**src/rtl/fifo_write_arbiter.sv**
```systemverilog
// fifo_write_arbiter: shares one async-FIFO write port between NUM_REQ requesters.
// Round-robin, packet-atomic grants; a grant is held until the packet's last word
// or until MAX_BURST words have gone through, which forces a release and sets the
// sticky burst_overrun flag.
// Optional feature macro FIFO_ARB_HEADER_EN: when defined, each grant first writes
// a header word {1'b1, zeros, owner index} before the owner's data words.
module fifo_write_arbiter #(
  parameter int NUM_REQ    = 4,
  parameter int IDX_WIDTH  = 2,
  parameter int DATA_WIDTH = 16,
  parameter int MAX_BURST  = 64,
  parameter int CNT_WIDTH  = 7
) (
  input  logic                          reset,
  input  logic                          write_clk,
  input  logic [NUM_REQ-1:0]            req_valid,
  input  logic [NUM_REQ*DATA_WIDTH-1:0] req_data,
  input  logic [NUM_REQ-1:0]            req_last,
  output logic [NUM_REQ-1:0]            req_ack,
  output logic                          fifo_write,
  output logic [DATA_WIDTH-1:0]         fifo_write_data,
  input  logic                          fifo_can_write,
  output logic [NUM_REQ-1:0]            grant,
  output logic                          busy,
  output logic                          burst_overrun
);

`ifdef FIFO_ARB_HEADER_EN
  typedef enum logic [1:0] {IDLE = 2'd0, HEADER = 2'd1, BURST = 2'd2} state_t;
`else
  typedef enum logic [1:0] {IDLE = 2'd0, BURST = 2'd2} state_t;
`endif

  state_t               state, state_next;
  logic [NUM_REQ-1:0]   grant_next;
  logic [IDX_WIDTH-1:0] owner_idx, owner_idx_next;
  logic [IDX_WIDTH-1:0] last_owner, last_owner_next;
  logic [CNT_WIDTH-1:0] cnt, cnt_next;
  logic                 overrun_next;

  logic                  sel_valid;
  logic                  sel_last;
  logic [DATA_WIDTH-1:0] sel_data;
  logic                  arb_found;
  logic [IDX_WIDTH-1:0]  arb_idx;
  logic                  accept;

`ifdef FIFO_ARB_HEADER_EN
  logic [DATA_WIDTH-1:0] header_word;

  // Header word: top bit marks a header, low bits carry the owner index
  always_comb begin
    header_word                  = '0;
    header_word[DATA_WIDTH-1]    = 1'b1;
    header_word[IDX_WIDTH-1:0]   = owner_idx;
  end
`endif

  // State and grant registers; reset leaves requester 0 first in round-robin order
  always_ff @(posedge write_clk or posedge reset) begin
    if (reset) begin
      state         <= IDLE;
      grant         <= '0;
      owner_idx     <= '0;
      last_owner    <= IDX_WIDTH'(NUM_REQ - 1);
      cnt           <= '0;
      burst_overrun <= 1'b0;
    end else begin
      state         <= state_next;
      grant         <= grant_next;
      owner_idx     <= owner_idx_next;
      last_owner    <= last_owner_next;
      cnt           <= cnt_next;
      burst_overrun <= overrun_next;
    end
  end

  // Pick out the current owner's valid/last/data lanes
  always_comb begin
    sel_valid = 1'b0;
    sel_last  = 1'b0;
    sel_data  = '0;
    for (int j = 0; j < NUM_REQ; j++) begin
      if (owner_idx == IDX_WIDTH'(j)) begin
        sel_valid = req_valid[j];
        sel_last  = req_last[j];
        sel_data  = req_data[j*DATA_WIDTH +: DATA_WIDTH];
      end
    end
  end

  // Round-robin search: first valid requester starting just after the last owner
  always_comb begin
    arb_found = 1'b0;
    arb_idx   = '0;
    for (int i = 0; i < NUM_REQ; i++) begin
      for (int j = 0; j < NUM_REQ; j++) begin
        if (!arb_found && req_valid[j] &&
            (j == (int'(last_owner) + 1 + i) % NUM_REQ)) begin
          arb_found = 1'b1;
          arb_idx   = IDX_WIDTH'(j);
        end
      end
    end
  end

  // Next-state logic: arbitrate in IDLE, hold the grant until last word or burst limit
  always_comb begin
    state_next      = state;
    grant_next      = grant;
    owner_idx_next  = owner_idx;
    last_owner_next = last_owner;
    cnt_next        = cnt;
    overrun_next    = burst_overrun;
    case (state)
      IDLE: begin
        if (arb_found) begin
          grant_next     = NUM_REQ'(1) << arb_idx;
          owner_idx_next = arb_idx;
          cnt_next       = '0;
`ifdef FIFO_ARB_HEADER_EN
          state_next     = HEADER;
`else
          state_next     = BURST;
`endif
        end
      end
`ifdef FIFO_ARB_HEADER_EN
      HEADER: begin
        if (fifo_can_write) begin
          state_next = BURST;
        end
      end
`endif
      BURST: begin
        if (accept) begin
          if (sel_last) begin
            state_next      = IDLE;
            grant_next      = '0;
            last_owner_next = owner_idx;
          end else if (cnt == CNT_WIDTH'(MAX_BURST - 1)) begin
            state_next      = IDLE;
            grant_next      = '0;
            last_owner_next = owner_idx;
            overrun_next    = 1'b1;
          end else begin
            cnt_next = cnt + CNT_WIDTH'(1);
          end
        end
      end
      default: begin
        state_next = IDLE;
        grant_next = '0;
      end
    endcase
  end

  // FIFO write port and per-requester acknowledges
  always_comb begin
    fifo_write      = 1'b0;
    fifo_write_data = '0;
    req_ack         = '0;
    case (state)
`ifdef FIFO_ARB_HEADER_EN
      HEADER: begin
        fifo_write      = 1'b1;
        fifo_write_data = header_word;
      end
`endif
      BURST: begin
        fifo_write      = sel_valid;
        fifo_write_data = sel_data;
        if (sel_valid && fifo_can_write) begin
          req_ack = NUM_REQ'(1) << owner_idx;
        end
      end
      default: begin
        fifo_write = 1'b0;
      end
    endcase
  end

  assign accept = fifo_write && fifo_can_write;
  assign busy   = (state != IDLE);

endmodule

```
**config.mk**
```make
export PLATFORM = ihp-sg13g2
export DESIGN_NAME = fifo_write_arbiter
export DESIGN_NICKNAME = d
export VERILOG_FILES = /design/src/rtl/fifo_write_arbiter.sv
export SDC_FILE = /design/constraint.sdc
export NUM_CORES = 1
export LEC_CHECK = 0
export ABC_AREA = 1
export BUFFER_PORTS_ARGS = -buffer_cell sg13g2_buf_2
export CAP_MARGIN = 20
export CORE_MARGIN = 20
export CORE_UTILIZATION = 46
export CTS_BUF_LIST = sg13g2_buf_2
export DETAILED_ROUTE_END_ITERATION = 6
export GPL_ROUTABILITY_DRIVEN = 1
export PLACE_DENSITY = 0.83
export SYNTH_ARGS = -nofsm -noshare
export SYNTH_HDL_FRONTEND = slang
export SYNTH_SLANG_ARGS = --single-unit
```
**constraint.sdc**
```tcl
create_clock -name write_clk -period 1.7 [get_ports write_clk]
set_clock_uncertainty 0.15 [all_clocks]
set_input_delay 0.085 -clock write_clk [delete_from_list [all_inputs] [get_ports write_clk]]
set_output_delay 0.085 -clock write_clk [all_outputs]
set_load 0.01 [all_outputs]
```
* Word-level counts from Yosys, hierarchy flattened
Index checks and enable logic that the tools add are counted.
** Storage, ports and cells
- Register bits after elaboration :: 18
- Bits in latches :: 0
- RAM bits :: 0
- Memory bits (read-only) :: 0
- Input port bits :: 75
- Output and inout bits :: 27
- Logic and storage cells :: 170
- Memories :: 0
** Cells by class
- Add/subtract/negate cells :: 5
- Multiply operators :: 0
- Divide/modulo/power cells :: 0
- $lt $le $gt $ge :: 0
- Eq/ne operators :: 22
- Shifts and indexed selects :: 2
- Multiplexer cells :: 64
- Bitwise logic cells :: 5
- Reductions and logical operators :: 66
** Operators with widths (number)
- logical NOT 32 bit :: 4
- two-way mux 16 bit :: 5
- two-way mux 2 bit :: 20
- logical AND 1 bit :: 33
- two-way mux 7 bit :: 4
- two-way mux 1 bit :: 26
- equality test 3 bit, first input constant :: 8
- two-way mux 4 bit :: 6
- logical NOT 1 bit :: 15
- case mux 7 bit (2 select lines) :: 1
- equality test 2 x 3 -> 1 bit, first input constant :: 4
- != test 2 bit, second input constant :: 4
- case mux 4 bit (2 select lines) :: 1
- OR reduction 2 bit :: 4
- << shifter 1 x 2 -> 4 bit, first input constant :: 2
- adder 7 x 1 -> 7 bit, second input constant :: 1
- equality test 7 x 6 -> 1 bit, second input constant :: 1
- equality test 2 bit, second input constant :: 3
- AND reduction 3 bit :: 2
- nonzero test 2 bit :: 3
- AND reduction 5 bit :: 1
- adder 2 x 1 -> 2 bit, second input constant :: 2
- adder 2 bit, second input constant :: 2
- bitwise AND 1 bit, first input constant :: 4
- other kinds (7) :: 8

* Depth between registers and ports, before layout
Gate-level depths: netlist (run 1).
- Word-level depth :: 69
- Gate-level depth with buffers :: 14
- Gate-level depth less buffers :: 14

* Least setup slack after synthesis (run 1)
No wires, ideal clock.
- Path kind :: reg-to-reg
- Start point :: register last_owner[1]
- End point :: register grant[0]
- Library setup time :: 0.119 ns
- Arrival time :: 1.156 ns
- Required time :: 1.431 ns
- Path slack :: 0.275 ns
- Stages on the path, launching flop included :: 13
- Path buffers :: 1
- Period minus slack after synthesis :: 1.425 ns
- Path through :: dfrbpq_1 > inv_2 > nand3_1 > nand2_2 > nor2_1 > nand4_1 > nor3_2 > nand4_1 > nand2_2 > buf_4 > a21oi_1 > nand2_1 > nand2_1
** Between the ends
- Longest elaborated chain between the ends :: 69
** RTL lines
- start, declared :: line 37 : logic [IDX_WIDTH-1:0] last_owner, last_owner_next;
- start signal, assigned :: line 65 : last_owner <= IDX_WIDTH'(NUM_REQ - 1);
- start signal, assigned :: line 72 : last_owner <= last_owner_next;
- adder 2 x 1 -> 2 bit (*) :: line 99 : (j == (int'(last_owner) + 1 + i) % NUM_REQ)) begin
- OR reduction 2 bit (no source line)
- bitwise AND 1 bit (no source line)
- logical NOT 32 bit :: line 99
- logical AND 1 bit :: line 98 : if (!arb_found && req_valid[j] &&
- two-way mux 1 bit :: line 98
- logical NOT 1 bit :: line 98
- logical AND 1 bit (2 in series) :: line 98
- [50 not listed]
- logical AND 1 bit (2 in series) :: line 98
- two-way mux 1 bit :: line 98
- logical NOT 1 bit :: line 98
- logical AND 1 bit (2 in series) :: line 98
- two-way mux 2 bit :: line 98
- << shifter 1 x 2 -> 4 bit :: line 118 : grant_next = NUM_REQ'(1) << arb_idx;
- two-way mux 4 bit :: line 117 : if (arb_found) begin
- case mux 4 bit (2 select lines) :: line 115 : case (state)
- end signal, assigned :: line 70 : grant <= grant_next;
- end, declared :: line 23 : output logic [NUM_REQ-1:0] grant,
Mark *: on every way between the ends. The rest lies on a longest branch, timed or not. The select of a mux whose other input is x is not followed.
A chain may end at the register's enable or synchronous reset.

* Worst setup path after layout (run 1)
- Start point :: register cnt[1]
- End point :: register cnt[5]
** Between the ends
- Longest elaborated chain between the ends :: 5
** RTL lines
- start, declared :: line 38 : logic [CNT_WIDTH-1:0] cnt, cnt_next;
- start signal, assigned :: line 73 : cnt <= cnt_next;
- adder 7 x 1 -> 7 bit :: line 147 : cnt_next = cnt + CNT_WIDTH'(1);
- two-way mux 7 bit :: line 141 : end else if (cnt == CNT_WIDTH'(MAX_BURST - 1)) begin
- two-way mux 7 bit :: line 137 : if (sel_last) begin
- two-way mux 7 bit :: line 136 : if (accept) begin
- case mux 7 bit (2 select lines) :: line 115
Parallel ways exist; a longest one is shown, timed or not. The select of a mux whose other input is x is not followed.

==> results of run 1 <==
==> power by group through the flow <==
stage | Combinational, uW | Sequential [uW] | Clock [uW]
CTS | 1250 | 814 | 155
global placement | 1240 | 819 | 0
finish | 1380 | 819 | 152
floorplan | 780 | 813 | 0
global route | 1530 | 827 | 170
detailed placement | 1250 | 824 | 0
==> kinds of logic after synthesis <==
| logic type | after synthesis | synth area share |
|---|---|---|
| compound gates | 74 | 0.285 |
| buf+inv | 39 | 0.0939 |
| flops | 17 | 0.319 |
| simple gates | 89 | 0.301 |
==> worst max-delay path: cells and delay by family, from the launching register on <==
kind                   cells  cell delay [ps]
AOI/OAI and AO/OA          1              150
buffers and inverters      5              270
DFF                        1              210
and+or+nand+nor            9              710
==> layout by cell type, fill, tap and decap left out <==
cell | synthesis | final
buf_4 | 1 | 2
o21ai_1 | 6 | 6
nor3_1 | 7 | 7
nand3_1 | 12 | 12
inv_2 | 6 | 6
a21oi_1 | 27 | 24
nor2b_1 | 5 | 5
nor2_1 | 15 | 13
nor3_2 | 1 | 1
inv_1 | 25 | 28
nor2_2 | 7 | 9
nand2_1 | 23 | 21
dfrbpq_1 | 17 | 14
nand4_1 | 5 | 5
buf_1 | 7 | 27
a22oi_1 | 41 | 41
nand2b_1 | 4 | 4
buf_2 | 0 | 108
nand2_2 | 7 | 9
and2_1 | 2 | 2
a21oi_2 | 0 | 3
nand2b_2 | 1 | 1
dfrbpq_2 | 0 | 3
==> layer usage <==
metal	vias up	share of wire
Metal1	1044	-
Metal2	932	0.46
Metal3	53	0.51
Metal4	0	0.024
Metal5	-	0
==> area by class of cell <==
class | count | area (um^2)
timing repair buffer | 132 | 1160
inverter | 31 | 180
fill | 294 | 1580
multi-input combinational | 163 | 1560
clock inverter | 3 | 16.3
sequential | 17 | 838
clock buffer | 5 | 45.4
==> repair_timing <==
item                                    in CTS  in global routing
gates resized for setup                      0                 14
endpoints found under the setup margin       0                 14
setup buffers                                0                 15
==> state kept, by name, indices dropped and copies added (netlist names) <==
register       cells
burst_overrun      1
last_owner         2
cnt                7
owner_idx          2
state              1
grant              4
==> worst max path at each step <==
stage                   from  endpoint  slack, ps  cells past startpoint
6_report              cnt[1]    cnt[5]        100                     15
5_1_grt        last_owner[0]    cnt[2]        -40                     11
4_1_cts        last_owner[1]    cnt[2]         30                     11
3_5_place_dp   last_owner[1]    cnt[2]         60                     11
3_3_place_gp   last_owner[0]    cnt[3]        130                     11
2_1_floorplan  last_owner[1]  grant[0]        270                     12
==> stage by stage <==
step / utilization / hold WS [ps] / power (uW) / setup slack, ps / TNS (ps)
final: 0.707 / 35.2 / 2350 / 96.7 / 0
after global routing: 0.707 / 28.8 / 2520 / -37.1 / -148
after CTS: 0.676 / 30.3 / 2220 / 33.5 / 0
after detailed placement: 0.665 / 126 / 2070 / 61.0 / 0
after global placement: 0.665 / 122 / 2050 / 133 / 0
after floorplan: - / 108 / 1590 / 275 / 0
==> impl_metrics.json, run 1 <==
{
  "p_int_uw": 1390,
  "fmaxAchievable_mhz": 624,
  "firstDrtPassIters": 4,
  "vdd_drop_max_uv": 7520,
  "start_kind": "flop",
  "die_area_um2": 13300,
  "wire_per_inst_um": 24.4,
  "drive_above_1_share": 0.405,
  "min_period_ps": 1600,
  "path_clk_slew_ps": 60,
  "finalWirelength_um": 8560,
  "synth-seq-area-share": 0.319,
  "syn_area_per_cell_um2": 11.9,
  "r2r_start": "cnt[1]",
  "core_um2": 5380,
  "ys_seq_elements": 17,
  "ff2ff_path_depth": 15,
  "synth_top_area_frac": 0.319,
  "htree_levels": 2,
  "required_ps": 1610,
  "grt_pass1_wl_um": 12700,
  "clock_path_buffers": 2,
  "die_height_um": 115,
  "grt_usage": 0.0840,
  "critical_path.endpoint_type": "flop",
  "grtUsagemetal2": 0.187,
  "metal2_length_um": 3960,
  "cp_max_fo": 5,
  "status": "complete, no violations",
  "syn_inst": 219,
  "antenna_found_initial": 0,
  "use_metal3": 0.152,
  "first_global_vias": 1918,
  "rows": 19,
  "grtUsagemetal4": 0,
  "nets": 425,
  "dp_hpwl_um": 7110,
  "port_buffers": 101,
  "tightest_slew_ps": 242,
  "rrSetupSlack_ps": 100,
  "p_leak_uw": 0.119,
  "ys_warn_count": 1,
  "power.share.switching": 0.408,
  "ant_nets": 0,
  "drt-vias-per-instance": 5.78,
  "ys_types": 20,
  "syn_area_um2": 2610,
  "area_growth_pct": 45.7,
  "num_antenna_cells": 0,
  "maxSlewViolCount": 0,
  "relSlewSlack": 0.904,
  "cts_tree": "built",
  "syn-num-nets": 294,
  "cp_cell_sequence": "nand2_2 > nor2_2 > inv_2 > nor2_2 > inv_2 > nor2_2 > inv_2 > nor2_2 > inv_2 > o21ai_1 > nand2b_2 > nand2_2 > buf_4 > nand2_2 > nor2b_1",
  "cap_violations": 0,
  "synthTopCellsByArea": "dfrbpq_1 (32%), a22oi_1 (17%), a21oi_1 (9.4%)",
  "clock_latency_ps": 180,
  "path_class": "reg -> reg",
  "dpl_cell_area_um2": 3580,
  "tap_cells": 0,
  "drv_fanout": 0,
  "drtIter0Drc": 96,
  "grt_max_degree": 9,
  "cts.sinks": 17,
  "start_util": 0.485,
  "vias": 2029,
  "cp.arrival_ps": 1520,
  "min_path_type": "in -> async",
  "io_pins": 102,
  "dp.cells": 328,
  "route.detailed.drc": 0,
  "routed-wl-metal4_um": 208,
  "powerDensity_nw_per_um2": 619,
  "fin_crit_sh": 0.943,
  "yosysMostFrequentCell": "a22oi_1",
  "hold_violations": 0,
  "synth_ff_type": "dfrbpq_1",
  "pwr-share-clk": 0.065,
  "busiest_layer": "Metal2",
  "routed-wl-metal3_um": 4400,
  "synth.top_cells.by_count": "a22oi_1 (41), a21oi_1 (27), inv_1 (25)",
  "p_seq_frac": 0.348,
  "cts-buffers-inserted": 5,
  "ctsHoldBuffers": 0,
  "cts_root_buffer": "buf_2",
  "p_comb_frac": 0.587,
  "die-width_um": 115,
  "place_congestion": 0.656,
  "final_area_um2": 3800,
  "finalNonFillerCells": 351,
  "synth.largest_area_cell": "dfrbpq_1",
  "power.switching_uw": 960,
  "cp_slowest_cell": "dfrbpq_1",
  "setup_violations": 0,
  "r2r_end": "cnt[5]",
  "max_stage_delay_ps": 210,
  "grt-ovfl-total": 0
}
No activity file was read; power rests on OpenSTA's default activity.
==> inputs of run 2 (changes only) <==
Settings changed: RECOVER_POWER set to 50.
==> run 2 against run 1 <==
Compared with the run above:
- via count grew 0.64%
- design area down 0.57%
- critical path type unchanged
- register-to-register slack about the same
- highest routed layer unchanged
- first-iteration DRC count grew 10%
- power is 0.69% lower
- sequential power barely moved
- largest power group unchanged
==> impl_metrics.json, run 2 (synthesis results as in run 1) <==
{
  "largest-register": "cnt",
  "cp.arrival_ps": 1520,
  "power.switching_uw": 957,
  "htree_levels": 2,
  "tightest_slew_ps": 239,
  "path_clk_slew_ps": 60,
  "drv_fanout": 0,
  "first_global_vias": 1918,
  "area_growth_pct": 44.9,
  "critical_path.endpoint_type": "flop",
  "busiest_layer": "Metal2",
  "cp_slowest_cell": "dfrbpq_1",
  "r2r_end": "cnt[5]",
  "max_stage_delay_ps": 210,
  "hold_violations": 0,
  "reg_top3": "cnt x7, grant x4",
  "rrSetupSlack_ps": 100,
  "grt_usage": 0.0840,
  "min_period_ps": 1600,
  "clock_latency_ps": 180,
  "fmaxAchievable_mhz": 624,
  "cp_cell_sequence": "nand2_2 > nor2_2 > inv_2 > nor2_2 > inv_2 > nor2_2 > inv_2 > nor2_2 > inv_2 > o21ai_1 > nand2b_2 > nand2_2 > buf_4 > nand2_2 > nor2b_1",
  "maxSlewViolCount": 0,
  "grt_max_degree": 9,
  "ctsHoldBuffers": 0,
  "cts.sinks": 17,
  "die_height_um": 115,
  "layout_commonest_cell": "buf_2",
  "finalNonFillerCells": 351,
  "vias": 2042,
  "grt-ovfl-total": 0,
  "core_um2": 5380,
  "final_cell_mix": "buf_2 (98), a22oi_1 (41), buf_1 (37)",
  "setup_slack_ps": 97.3,
  "route.detailed.drc": 0,
  "ant_nets": 0,
  "start_kind": "flop",
  "rows": 19,
  "hold_slack_ps": 36.3,
  "pwr-share-clk": 0.065,
  "vdd_drop_max_uv": 7490,
  "p_leak_uw": 0.119,
  "setup_violations": 0,
  "r2r_start": "cnt[1]",
  "ff2ff_path_depth": 15,
  "nets": 425,
  "clock_path_buffers": 2,
  "post-route-util": 0.703,
  "largest_reg_flops": 7,
  "grtUsagemetal2": 0.187,
  "wire_per_inst_um": 24.4,
  "tap_cells": 0,
  "cp_num_buf_inv": 5,
  "p_int_uw": 1380,
  "antenna_found_initial": 0,
  "cap_violations": 0,
  "finalWirelength_um": 8550,
  "p_comb_frac": 0.585,
  "powerDensity_nw_per_um2": 618,
  "p_seq_frac": 0.350,
  "cts-buffers-inserted": 5,
  "fin_crit_sh": 0.943,
  "power.share.switching": 0.410,
  "num_antenna_cells": 0,
  "relSlewSlack": 0.905,
  "drive_above_1_share": 0.373,
  "firstDrtPassIters": 4,
  "grt_pass1_wl_um": 12700,
  "cp_max_fo": 5,
  "dp.cells": 328,
  "start_util": 0.485,
  "io_pins": 102,
  "port_buffers": 101,
  "cts_tree": "built",
  "die-width_um": 115,
  "dp_slack_ps": 61.0,
  "use_metal3": 0.152,
  "min_path_type": "in -> async",
  "required_ps": 1610,
  "path_class": "reg -> reg",
  "status": "complete, no violations",
  "cpLargestDelayFamily": "simple AND/OR/NAND/NOR gates",
  "drtIter0Drc": 106,
  "place_congestion": 0.656,
  "cts_root_buffer": "buf_2",
  "grtUsagemetal4": 0,
  "drt-vias-per-instance": 5.82,
  "dp_hpwl_um": 7110,
  "die_area_um2": 13300
}
## run 2: changes by cell type in the layout (fill, tap and decap cells not counted)
| cell | delta |
|---|---|
| nor2_2 | -1 |
| nor2_1 | +1 |
| buf_1 | +10 |
| buf_2 | -10 |
## run 2: metal layers
layer   part of all wire  wire, um
Metal4             0.030       255
Metal3              0.51      4400
Metal2              0.46      3900
Metal5                 0         0
## run 2: through the flow
step | setup TNS [ps] | power [uW] | area (um^2)
floorplan | 0 | 1590 | 2610
global placement | 0 | 2050 | 3580
detailed placement | 0 | 2070 | 3580
CTS | 0 | 2220 | 3640
global route | -148 | 2510 | 3780
finish | 0 | 2340 | 3780
## run 2: what timing repair did
item	CTS	global route
resized for setup	0	14
endpoints found under the setup margin	0	14
setup buffers	0	15
## run 2: final cells by class
class	instances	area (um^2)
clock buffer	5	45.4
timing repair buffer	132	1140
inverter	31	180
sequential	17	838
fill	300	1600
clock inverter	3	16.3
multi-input combinational	163	1560
## run 2: worst register-to-register path, stage by stage, from the launching register on
cell and delay [ps]:
dfrbpq_1 210, nand2_2 80, nor2_2 90, inv_2 50
nor2_2 70, inv_2 40, nor2_2 70, inv_2 40
nor2_2 60, inv_2 40, o21ai_1 150, nand2b_2 170
nand2_2 80, buf_4 100, nand2_2 30, nor2b_1 80
## run 2: power groups by stage
stage,clock network [uW],logic [uW],registers (uW)
after global routing,170,1510,826
after floorplan,0,780,813
after CTS,155,1250,814
after detailed placement,0,1250,824
after global placement,0,1240,819
final,152,1370,818
## run 2: worst max path at each step
stage,from,slack (ps),endpoint,cells after the start
floorplan,last_owner[1],270,grant[0],12
global placement,last_owner[0],130,cnt[3],11
detailed placement,last_owner[1],60,cnt[2],11
CTS,last_owner[1],30,cnt[2],11
global route,last_owner[0],-40,cnt[2],11
finish,cnt[1],100,cnt[5],15
==> inputs of run 3 (changes only) <==
Settings changed: ABC_AREA 1 to 0, CORE_UTILIZATION 46 to 47, PLACE_DENSITY 0.83 to 0.84.
==> run 3 against run 2 <==
Compared with the run above:
- synthesized area up 2.0%
- combinational power down 3%
- clock power up 4%
- sequential share of layout area up 0.57 points
- register-to-register slack better by 40 ps
- global-route usage down 0.072 points
- clock-buffer cell count unchanged
- highest routed layer unchanged
- flip-flop and latch count unchanged
- core utilization down 2.2 points
- worst hold slack better by 66 ps
- critical path depth down 9
- critical endpoint is now fifo_write_data[15]
- largest power group unchanged
- final cell count down 22%
==> impl_metrics.json, run 3 <==
{
  "grt-ovfl-total": 0,
  "powerDensity_nw_per_um2": 628,
  "ys_seq_elements": 17,
  "syn-num-nets": 233,
  "num_antenna_cells": 0,
  "min_period_ps": 1590,
  "routed-wl-metal4_um": 265,
  "largest-register": "cnt",
  "drt-vias-per-instance": 5.89,
  "synth.largest_area_cell": "dfrbpq_1",
  "nets": 348,
  "synth_top_area_frac": 0.313,
  "die_area_um2": 13300,
  "wire_per_inst_um": 29.5,
  "nFillCells": 283,
  "cap_violations": 0,
  "area_growth_pct": 37.6,
  "fin_crit_sh": 0.933,
  "ys_warn_count": 1,
  "vdd_drop_max_uv": 7190,
  "syn_area_per_cell_um2": 16.8,
  "critical_path.endpoint_type": "output pin",
  "startpoint": "owner_idx[0]",
  "rsz0062_at_grt": "no",
  "path_class": "reg -> out",
  "crit_end": "fifo_write_data[15]",
  "ant_nets": 0,
  "r2r_start": "owner_idx[0]",
  "drtIter0Drc": 98,
  "relSlewSlack": 0.796,
  "fmaxAchievable_mhz": 630,
  "clock_path_buffers": 2,
  "syn_area_um2": 2660,
  "synthTopCellsByArea": "dfrbpq_1 (31%), mux4_1 (24%), and2_1 (6.8%)",
  "dp_hpwl_um": 7060,
  "start_kind": "flop",
  "ff2ff_path_depth": 5,
  "cp_max_fo": 8,
  "first_global_vias": 1646,
  "grt_max_degree": 9,
  "metal2_length_um": 5330,
  "layout_commonest_cell": "buf_2",
  "cts_root_buffer": "buf_2",
  "largest_reg_flops": 7,
  "drv_fanout": 0,
  "route.detailed.drc": 0,
  "status": "complete, no violations",
  "vias": 1613,
  "cpLargestDelayFamily": "buffers and inverters",
  "cp_slowest_cell": "buf_1",
  "hold_violations": 0,
  "cp.arrival_ps": 1350,
  "maxSlewViolCount": 0,
  "setup_violations": 0,
  "finalWirelength_um": 8080,
  "min_path_type": "in -> reg",
  "ys_types": 27,
  "post-route-util": 0.681,
  "place_congestion": 0.524,
  "cts.sinks": 17,
  "grt_pass1_wl_um": 12100,
  "synth-seq-area-share": 0.313,
  "tap_cells": 0,
  "required_ps": 1460,
  "yosysMostFrequentCell": "and2_1",
  "cts_resized": 0,
  "path_clk_slew_ps": 60,
  "grt_usage": 0.0833,
  "cpMostUsedCell": "buf_1",
  "cts_tree": "built",
  "die_height_um": 115,
  "firstDrtPassIters": 4,
  "htree_levels": 2,
  "core_um2": 5380,
  "max_stage_delay_ps": 250,
  "die-width_um": 115,
  "hold_slack_ps": 103,
  "rrSetupSlack_ps": 140,
  "cp_cell_sequence": "buf_1 > buf_1 > buf_1 > mux4_1 > and2_1 > buf_2",
  "finalSetupTns_ps": 0,
  "tightest_slew_ps": 511,
  "antenna_found_initial": 0,
  "io_pins": 102,
  "final_cell_mix": "buf_2 (98), buf_1 (23), and2_1 (20)",
  "reg_top3": "cnt x7, grant x4",
  "start_util": 0.495,
  "r2r_end": "cnt[2]",
  "syn_inst": 158,
  "path_depth": 6,
  "port_buffers": 101,
  "p_leak_uw": 0.129,
  "cp_num_buf_inv": 4,
  "drive_above_1_share": 0.369,
  "synth_ff_type": "dfrbpq_1",
  "power_uw": 2300,
  "rows": 19,
  "routed-wl-metal3_um": 2490,
  "cts-buffers-inserted": 5,
  "clock_latency_ps": 190,
  "synth.top_cells.by_count": "and2_1 (20), dfrbpq_1 (17), mux4_1 (17)"
}
-- run 3: where the power goes --
part	internal, uW	total [uW]	switching (uW)
logic	756	1330	573
clock network	63.7	158	93.7
registers	724	811	87.9
total	1540	2300	754
-- run 3: layout make-up --
type | count | area, um^2 | share of cell area
Timing Repair Buffer | 117 | 1030 | 0.280
Clock buffer | 5 | 45.4 | 0.0124
Clock inverter | 3 | 16.3 | 0.00446
Inverter | 10 | 54.4 | 0.0149
Sequential cell | 17 | 833 | 0.227
Multi-Input combinational cell | 122 | 1690 | 0.460
-- run 3: metrics by stage --
step	setup slack (ps)	cell area (um^2)	std cells
5_1_grt	12.2	3660	274
3_5_place_dp	191	3600	265
4_1_cts	111	3680	274
3_3_place_gp	291	3600	265
2_1_floorplan	349	2660	158
6_report	114	3660	274
-- run 3: logic make-up after synthesis --
kind of cell    after synthesis  synth area share
compound gates               29             0.118
buf+inv                      19            0.0539
flops                        17             0.313
mux                          20             0.265
simple gates                 73             0.251
-- run 3: how the worst min path moves through the flow --
| stage | start | endpoint | slack [ps] | cells past startpoint |
|---|---|---|---|---|
| after floorplan | burst_overrun | burst_overrun | 110 | 0 |
| after global placement | burst_overrun | burst_overrun | 120 | 1 |
| after detailed placement | burst_overrun | burst_overrun | 130 | 1 |
| after CTS | req_valid[2] | owner_idx[1] | 90 | 5 |
| after global routing | req_valid[2] | owner_idx[1] | 130 | 5 |
| final | req_valid[2] | owner_idx[1] | 100 | 5 |
-- run 3: layer usage --
metal | track usage | share of wire | vias up
Metal4 | 0.00142 | 0.033 | 0
Metal3 | 0.0945 | 0.31 | 56
Metal1 | - | - | 838
Metal5 | 0 | 0 | -
Metal2 | 0.261 | 0.66 | 719
-- run 3: what timing repair did --
item / in CTS / in global routing
hold endpoints to repair: 1 / 0
setup buffers: 0 / 0
hold buffers: 1 / 0
-- run 3: worst min-delay path: stages --
cell and delay (ps):
buf_2 80, nor2_1 60, a221oi_1 80, nand2_1 50
o21ai_1 50
